**src/rtl/mem_arbiter.sv**
```systemverilog
// mem_arbiter: grants a single four-bank memory port to either the I-side or
// the D-side cache controller. Ownership is held for as long as the owner keeps
// its req high. Strobes, address and write data of the owner are routed to the
// memory combinationally, and the memory's stall and read data are returned to it.
//
// Optional feature: define ARB_ROUND_ROBIN_EN to resolve simultaneous requests
// in favour of the side that did not own memory last. When it is undefined,
// the D side always wins a tie.
//
// Ports
//   clk                 single clock, rising edge
//   rst                 synchronous active-high reset
//   i_req / d_req       requester wants memory (held for the whole line)
//   i_rd, i_wr          I-side read / write strobes
//   d_rd, d_wr          D-side read / write strobes
//   i_addr, i_wdata     I-side address / write data (16 bits)
//   d_addr, d_wdata     D-side address / write data (16 bits)
//   i_gnt / d_gnt       requester owns memory
//   i_rdata / d_rdata   read data to the owner, 0 to the non-owner
//   i_stall / d_stall   requester must hold its strobes
//   mem_addr, mem_wdata address / write data to memory
//   mem_rd, mem_wr      strobes to memory
//   mem_rdata           read data from memory
//   mem_stall           memory busy
//   err                 sticky protocol error flag
//
// state  | meaning
// IDLE   | nobody owns memory, memory strobes are quiet
// OWN_I  | I side owns memory
// OWN_D  | D side owns memory
module mem_arbiter (
    input  logic        clk,
    input  logic        rst,
    input  logic        i_req,
    input  logic        d_req,
    input  logic        i_rd,
    input  logic        i_wr,
    input  logic        d_rd,
    input  logic        d_wr,
    input  logic [15:0] i_addr,
    input  logic [15:0] i_wdata,
    input  logic [15:0] d_addr,
    input  logic [15:0] d_wdata,
    output logic        i_gnt,
    output logic        d_gnt,
    output logic [15:0] i_rdata,
    output logic [15:0] d_rdata,
    output logic        i_stall,
    output logic        d_stall,
    output logic [15:0] mem_addr,
    output logic [15:0] mem_wdata,
    output logic        mem_rd,
    output logic        mem_wr,
    input  logic [15:0] mem_rdata,
    input  logic        mem_stall,
    output logic        err
);

    typedef enum logic [1:0] {
        IDLE  = 2'b00,
        OWN_I = 2'b01,
        OWN_D = 2'b10
    } state_t;

    state_t state_q;
    state_t state_d;
    state_t tie_win;
    logic   err_q;
    logic   err_d;
    logic   own_i;
    logic   own_d;

    assign own_i = (state_q == OWN_I);
    assign own_d = (state_q == OWN_D);

`ifdef ARB_ROUND_ROBIN_EN
    state_t last_q;

    // Records the side that most recently entered ownership.
    always_ff @(posedge clk) begin
        if (rst) begin
            last_q <= OWN_I;
        end else if ((state_d != IDLE) && (state_d != state_q)) begin
            last_q <= state_d;
        end
    end

    always_comb begin
        tie_win = OWN_D;
        if (last_q == OWN_D) begin
            tie_win = OWN_I;
        end
    end
`else
    assign tie_win = OWN_D;
`endif

    always_ff @(posedge clk) begin
        if (rst) begin
            state_q <= IDLE;
            err_q   <= 1'b0;
        end else begin
            state_q <= state_d;
            err_q   <= err_d;
        end
    end

    // Hand-over goes straight to the waiting side, without an IDLE cycle.
    always_comb begin
        state_d = state_q;
        case (state_q)
            IDLE: begin
                if (i_req && d_req) begin
                    state_d = tie_win;
                end else if (d_req) begin
                    state_d = OWN_D;
                end else if (i_req) begin
                    state_d = OWN_I;
                end
            end
            OWN_I: begin
                if (!i_req) begin
                    if (d_req) state_d = OWN_D;
                    else       state_d = IDLE;
                end
            end
            OWN_D: begin
                if (!d_req) begin
                    if (i_req) state_d = OWN_I;
                    else       state_d = IDLE;
                end
            end
            default: state_d = IDLE;
        endcase
    end

    // A waiting non-owner with req high may hold strobes; that is legal.
    always_comb begin
        err_d = err_q
              | (own_i & i_rd & i_wr)
              | (own_d & d_rd & d_wr)
              | (~i_req & (i_rd | i_wr))
              | (~d_req & (d_rd | d_wr));
    end

    always_comb begin
        i_gnt     = own_i;
        d_gnt     = own_d;
        i_rdata   = 16'h0000;
        d_rdata   = 16'h0000;
        i_stall   = 1'b1;
        d_stall   = 1'b1;
        mem_addr  = 16'h0000;
        mem_wdata = 16'h0000;
        mem_rd    = 1'b0;
        mem_wr    = 1'b0;
        if (own_i) begin
            mem_addr  = i_addr;
            mem_wdata = i_wdata;
            mem_rd    = i_rd;
            mem_wr    = i_wr;
            i_stall   = mem_stall;
            i_rdata   = mem_rdata;
        end else if (own_d) begin
            mem_addr  = d_addr;
            mem_wdata = d_wdata;
            mem_rd    = d_rd;
            mem_wr    = d_wr;
            d_stall   = mem_stall;
            d_rdata   = mem_rdata;
        end
        // Reset kills the strobes immediately, before the state register clears.
        if (rst) begin
            mem_rd = 1'b0;
            mem_wr = 1'b0;
        end
    end

    assign err = err_q;

endmodule

```
**config.mk**
```make
export PLATFORM = asap7
export DESIGN_NAME = mem_arbiter
export DESIGN_NICKNAME = d
export VERILOG_FILES = /design/src/rtl/mem_arbiter.sv
export SDC_FILE = /design/constraint.sdc
export NUM_CORES = 1
export LEC_CHECK = 0
export BUFFER_PORTS_ARGS = -buffer_cell BUFx2_ASAP7_75t_R
export CAP_MARGIN = 5
export CELL_PAD_IN_SITES_DETAIL_PLACEMENT = 1
export CELL_PAD_IN_SITES_GLOBAL_PLACEMENT = 1
export CORE_AREA = 3 3 9.9 13.4
export CORNER = BC
export CTS_CLUSTER_DIAMETER = 20
export DETAILED_ROUTE_END_ITERATION = 6
export DIE_AREA = 0 0 12.9 16.4
export GPL_TIMING_DRIVEN = 0
export PLACE_DENSITY = 0.83
export SLEW_MARGIN = 10
export SYNTH_ARGS = -nofsm -noshare
export SYNTH_HDL_FRONTEND = slang
export SYNTH_SLANG_ARGS = --single-unit
export TNS_END_PERCENT = 30
```
**constraint.sdc**
```tcl
# times in ps, capacitances in fF
create_clock -name clk -period 160 [get_ports clk]
set_clock_uncertainty 10 [all_clocks]
set_input_delay 32 -clock clk [delete_from_list [all_inputs] [get_ports clk]]
set_output_delay 32 -clock clk [all_outputs]
set_load 10 [all_outputs]
```
==> results of run 1 <==
## worst max path at each step
stage                     startpoint           to  slack (ps)  cells after the start
after floorplan           state_q[1]  mem_addr[0]          -8                      4
after global placement    state_q[1]  mem_addr[0]         -31                      5
after detailed placement  state_q[1]  mem_addr[0]         -32                      5
after CTS                 state_q[0]  mem_addr[6]         -46                      5
after global routing      state_q[1]  mem_addr[0]         -53                      5
final                     state_q[1]  mem_addr[0]         -47                      5
## cell type report
class                      instances  area [µm²]  share of cell area, %
sequential                         3      0.9040                  2.800
buffer                            14       1.910                  5.917
multi-input combinational         86       10.02                  31.03
inverter                           6      0.3062                 0.9485
timing repair buffer             166       16.69                  51.72
tap                               74       2.158                  6.685
clock buffer                       4      0.2916                 0.9033
## cell families (layout without fill, tap and decap cells)
logic type / count (synthesis) / count (layout) / synth area share (%)
simple gates: 46 / 47 / 34.05
compound gates: 39 / 39 / 44.36
buf+inv: 20 / 190 / 14.39
flops: 3 / 3 / 7.194
## registers in the layout (all words and copies together), names as in the netlist
signal,flops
state_q,2
err,1
## stage by stage
stage	cell area [µm²]	total power [mW]
CTS	30.73	0.4228
finish	32.28	0.4332
global route	32.28	0.4471
floorplan	12.64	0.2260
detailed placement	26.39	0.3272
global placement	26.39	0.3252
## cell usage after synthesis (all sizes together)
master and n:
AND2 4, AND3 38, AO21 1, AO22 32, AO221 1, AO32 1
BUF 14, DFFHQN 3, INV 6, OA21 3, OA211 1, OR2 2
OR3 2
## report_power, final
part | internal [mW] | switching [mW]
combinational | 0.162 | 0.191
sequential | 0.0307 | 0.00215
clock | 0.0326 | 0.0146
total | 0.226 | 0.208
## what timing repair did
action	in CTS	in global routing
setup endpoints to repair	70	70
setup buffers	3	1
hold buffers	0	0
gates cloned	3	1
pin swaps	1	10
gates resized for setup	155	49
## critical path: cells and delay by family (launching register included)
kind / cells / cell delay, ps
buffers and inverters: 3 / 45
flip-flops: 1 / 48
AND/OR/NAND/NOR: 1 / 21
AO/OA/AOI/OAI: 1 / 21
## layer usage
| metal | up-vias | part of all wire (%) |
|---|---|---|
| M1 | 762 | - |
| M2 | 947 | 30 |
| M3 | 198 | 32 |
| M4 | 65 | 27 |
| M5 | 0 | 11 |
| M6 | 0 | 0 |
| M7 | - | 0 |
==> results_dict.tcl, run 1 <==
set metrics [dict create \
    run_status "finished, violations left" \
    violations "setup timing" \
    numCtsBuffers 3 \
    clockBufferDepth 2 \
    whs_endpoint "state_q[1]" \
    drc 0 \
    h-tree-depth 1 \
    startpoint_type "flop" \
    hpwl_um 917.5 \
    worstPathRequired_ps 118 \
    yosysWarnings 1 \
    endpoint_kind "primary output" \
    grt.busiest_layer "M2" \
    power_density_mw_per_mm2 13420 \
    grt_use_m2_pct 9.634 \
    max_cap_violations 0 \
    drt_iter0_drc 63 \
    syn_area_per_cell_um2 0.1126 \
    grt_max_degree 11 \
    worstHoldPathCells 2 \
    yosysSeqAreaShare_pct 7.194 \
    wl_um 1076 \
    syn_area_um2 12.16 \
    syn_nets 197 \
    grt_usage_pct 5.766 \
    cpPeakStageDelay_ps 48 \
    vias 1972 \
    cp_cell_sequence "INVx2, AND2x4, BUFx4f, AO22x2, BUFx6f" \
    cp.arrival_ps 165 \
    antenna_left 0 \
    r2r_slack_ps 13 \
    grt_pass1_wl_um 1446 \
    worst_pin_slew_ps 37.71 \
    nFillCells 497 \
    layout-drive-gt1-share_pct 88.89 \
    min_period_ps 206.7 \
    gr-total-overflow 0 \
    mostFrequentLayoutCells "BUFx2, BUFx6f, AO22x2" \
    io_pins 160 \
    vdd_ir_drop_max_v 0.002001 \
    crit_fanout 7 \
    coreArea_um2 68.51 \
    viasPerCell 5.586 \
    rsz0062_at_grt "yes" \
    m3_length_um 341 \
    setup_violations 70 \
    hp-class "in2reg" \
    post_drt_wl_per_cell_um 3.048 \
    die_w_um 12.90 \
    synthCells 108 \
    worst_slack_ps -46.66 \
    synth_top_cell_area_share_pct 34.77 \
    maxSlewViolCount 0 \
    post-place-ws_ps -31.51 \
    cts-root-buf "BUFx2" \
    whs_ps 10.07 \
    gr-usage-m4_pct 7.704 \
    final_min_period_over_clock_period_pct 129.2 \
    cts.sinks 3 \
    power_leakage_nw 25.62 \
    synth.area.top_cells "AO22x2, AND3x1, DFFHQNx1, BUFx2, AO22x1" \
    insertion_delay_ps 25 \
    wirelength_m2_um 321 \
    dieHeight_um 16.40 \
    hold_viol 0 \
    place.port_buffers 159 \
    dr.pass1.iters 2 \
    worstSetupPathType "reg2out" \
    synth.distinct_cells 20 \
    holdCritStartpoint "d_req" \
    clk_pin_slew_ps 7 \
    instances_no_fill 353 \
    dpl.cell_count 341 \
    r2r-end "err" \
    setup-tns-final_ps -2712 \
    dieArea_um2 211.6 \
    layout_commonest_cell "BUFx2" \
    rows 37 \
    fmax_ghz 4.839 \
    grtUsagem3_pct 8.297 \
    wl_m4_um 290 \
    synthToLayoutAreaGrowth_pct 165.5 \
    final_util_pct 47.12 \
    grt_pass1_vias 2085 \
    num_antenna_cells 0 \
    ys_seq_elements 3 \
    slew_headroom_pct 88.21 \
    r2r-start "state_q[1]" \
    cts_tree "done" \
    synth_area_leader_cell "AO22x2" \
    critPathSlowestCell "DFFHQNx2" \
    start_util_pct 17.75 \
    fin_nets 369 \
    gp_congestion 0.5340 \
    worst_r2r_path_depth 5 \
]
(Power assumes the default switching activity.)
==> inputs of run 2 (changes only) <==
--- a/config.mk
+++ b/config.mk
@@ -5,15 +5,16 @@
 export SDC_FILE = /design/constraint.sdc
 export NUM_CORES = 1
 export LEC_CHECK = 0
+export ABC_AREA = 1
 export BUFFER_PORTS_ARGS = -buffer_cell BUFx2_ASAP7_75t_R
 export CAP_MARGIN = 5
 export CELL_PAD_IN_SITES_DETAIL_PLACEMENT = 1
 export CELL_PAD_IN_SITES_GLOBAL_PLACEMENT = 1
-export CORE_AREA = 3 3 9.9 13.4
+export CORE_AREA = 3 3 9.9 13.5
 export CORNER = BC
 export CTS_CLUSTER_DIAMETER = 20
 export DETAILED_ROUTE_END_ITERATION = 6
-export DIE_AREA = 0 0 12.9 16.4
+export DIE_AREA = 0 0 12.9 16.5
 export GPL_TIMING_DRIVEN = 0
 export PLACE_DENSITY = 0.83
 export SLEW_MARGIN = 10
==> results_dict.tcl, run 2 <==
set metrics [dict create \
    worst_pin_slew_ps 35.45 \
    endpoint_kind "primary output" \
    largest_reg_flops 2 \
    run_status "finished, violations left" \
    vias 1974 \
    ys.flop_type "DFFHQNx1" \
    slew_headroom_pct 88.92 \
    post_drt_wl_per_cell_um 2.920 \
    synth_area_leader_cell "AO22x2" \
    vdd_ir_drop_max_v 0.001917 \
    die_w_um 12.90 \
    yosysSeqAreaShare_pct 6.659 \
    yosys-top-cells-count "AND3x1, AO22x2, INVx1" \
    h-tree-depth 1 \
    syn_area_per_cell_um2 0.1173 \
    grt_pass1_vias 2134 \
    power_density_mw_per_mm2 12960 \
    fmax_ghz 4.737 \
    placed_area_um2 28.24 \
    synth.most_common_cell "AND3x1" \
    fin_area_um2 34.72 \
    grt_pass1_wl_um 1435 \
    cts-root-buf "BUFx2" \
    hpwl_um 921.2 \
    worstSetupPathType "reg2out" \
    r2r-start "state_q[1]" \
    cts_tree "done" \
    layout-drive-gt1-share_pct 85.61 \
    synth.area.top_cells "AO22x2, AND3x1, DFFHQNx1, BUFx12f, AO22x1" \
    maxSlewViolCount 0 \
    io_pins 160 \
    gr-total-overflow 0 \
    largest-register "state_q" \
    max_cap_violations 0 \
    viasPerCell 5.468 \
    grt_usage_pct 5.692 \
    hp-class "in2reg" \
    synthToLayoutAreaGrowth_pct 164.3 \
    numCtsBuffers 3 \
    start_util_pct 18.67 \
    clk_pin_slew_ps 7 \
    yosysWarnings 1 \
    ys_seq_elements 3 \
    final_min_period_over_clock_period_pct 131.9 \
    rsz0062_at_grt "yes" \
    synth.distinct_cells 20 \
    insertion_delay_ps 25 \
    r2r_slack_ps 19 \
    fin_nets 375 \
    async_flop_share_pct 0 \
    place.port_buffers 159 \
    crit_fanout 10 \
    wl_m4_um 251 \
    worstHoldPathCells 2 \
    cts.sinks 3 \
    holdCritStartpoint "rst" \
    wl_um 1054 \
    layout_commonest_cell "BUFx2" \
    grt_max_degree 11 \
    dieArea_um2 212.9 \
    worst_slack_ps -51.09 \
    worstPathRequired_ps 118 \
    hold_viol 0 \
    whs_endpoint "err" \
    dr.pass1.iters 2 \
    antenna_left 0 \
    gp_congestion 0.5246 \
    synth_top_cell_area_share_pct 31.08 \
    final_util_pct 49.34 \
    syn_nets 201 \
    cp.arrival_ps 169 \
    rows 38 \
    synthCells 112 \
    r2r-end "state_q[0]" \
    power_leakage_nw 27.85 \
    clockBufferDepth 2 \
    worst_r2r_path_depth 6 \
    syn_area_um2 13.14 \
    m3_length_um 374 \
    violations "setup timing" \
    coreArea_um2 70.36 \
    mostFrequentLayoutCells "BUFx2, BUFx6f, AO22x2" \
    wirelength_m2_um 310 \
    min_period_ps 211.1 \
    num_antenna_cells 0 \
    setup_violations 70 \
    drt_iter0_drc 79 \
    drc 0 \
    startpoint_type "flop" \
    dieHeight_um 16.50 \
]
==> run 2: cell types whose count changed after synthesis, sizes merged, moves of 2 or more <==
| cell | delta |
|---|---|
| OAI21 | +2 |
| INV | +3 |
| AND3 | -3 |
| OR3 | -2 |
| OR2 | -2 |
| NOR2 | +8 |
| AND2 | -4 |
| NAND2 | +3 |
==> run 2: how the worst max path moves through the flow <==
stage                     from      endpoint  depth (start not counted)
finish              state_q[0]   mem_addr[9]                          5
detailed placement  state_q[0]  mem_wdata[6]                          5
global route        state_q[1]   mem_addr[9]                          6
floorplan           state_q[0]  mem_addr[10]                          4
global placement    state_q[0]  mem_wdata[6]                          5
CTS                 state_q[1]   mem_addr[2]                          6
==> run 2: through the flow <==
| stage | TNS, ps | hold WS (ps) | instances | power, mW | setup slack, ps |
|---|---|---|---|---|---|
| finish | -2932 | 5.979 | 361 | 0.4500 | -51.09 |
| detailed placement | -1792 | 32.75 | 347 | 0.3397 | -35.60 |
| floorplan | -638.6 | 16.73 | 112 | 0.2371 | -15.43 |
| CTS | -2908 | 5.781 | 357 | 0.4425 | -51.97 |
| global placement | -1768 | 32.71 | 347 | 0.3379 | -34.99 |
| global route | -3347 | 6.058 | 361 | 0.4631 | -57.97 |
==> run 2: area by class of cell <==
class	instances	area, µm²
Fill cell	497	35.65
Inverter	9	0.5395
Clock buffer	4	0.2916
Timing Repair Buffer	168	17.34
Sequential cell	3	0.8894
Buffer	13	2.187
Tap cell	76	2.216
Multi-Input combinational cell	88	11.26
==> run 2: report_power, final <==
part	switching (mW)	internal [mW]	total, mW
Clock	0.0148	0.0326	0.0473
Sequential	0.00181	0.0304	0.0322
Combinational	0.200	0.170	0.370
Total	0.216	0.233	0.450
==> run 2: cell families after synthesis <==
family | after synthesis | share of synthesized area, %
AO/OA/AOI/OAI | 39 | 40.73
buffers and inverters | 22 | 17.65
flip-flops | 3 | 6.659
AND/OR/NAND/NOR | 48 | 34.96
==> run 2: what timing repair did <==
item / CTS / global route
hold buffers: 0 / 0
setup buffers: 4 / 3
endpoints found under the hold margin: 0 / 0
gates cloned: 2 / 1
setup endpoints to repair: 70 / 70
pin swaps: 21 / 9
gates resized for setup: 182 / 28
==> run 2: critical path, cell delays in order (launching register included) <==
cell	delay [ps]
DFFHQNx2	50
BUFx6f	19
NOR2x2	17
BUFx12f	19
AO22x2	18
BUFx6f	16
==> run 2: metal layers <==
layer  vias to the layer above  global-route usage, %  part of all wire [%]
M7                           -                      0                     0
M4                          60                  6.408                    24
M5                           0                  3.669                    11
M1                         767                      -                     -
M6                           0                      0                     0
M3                         183                  9.383                    35
M2                         964                  9.220                    29
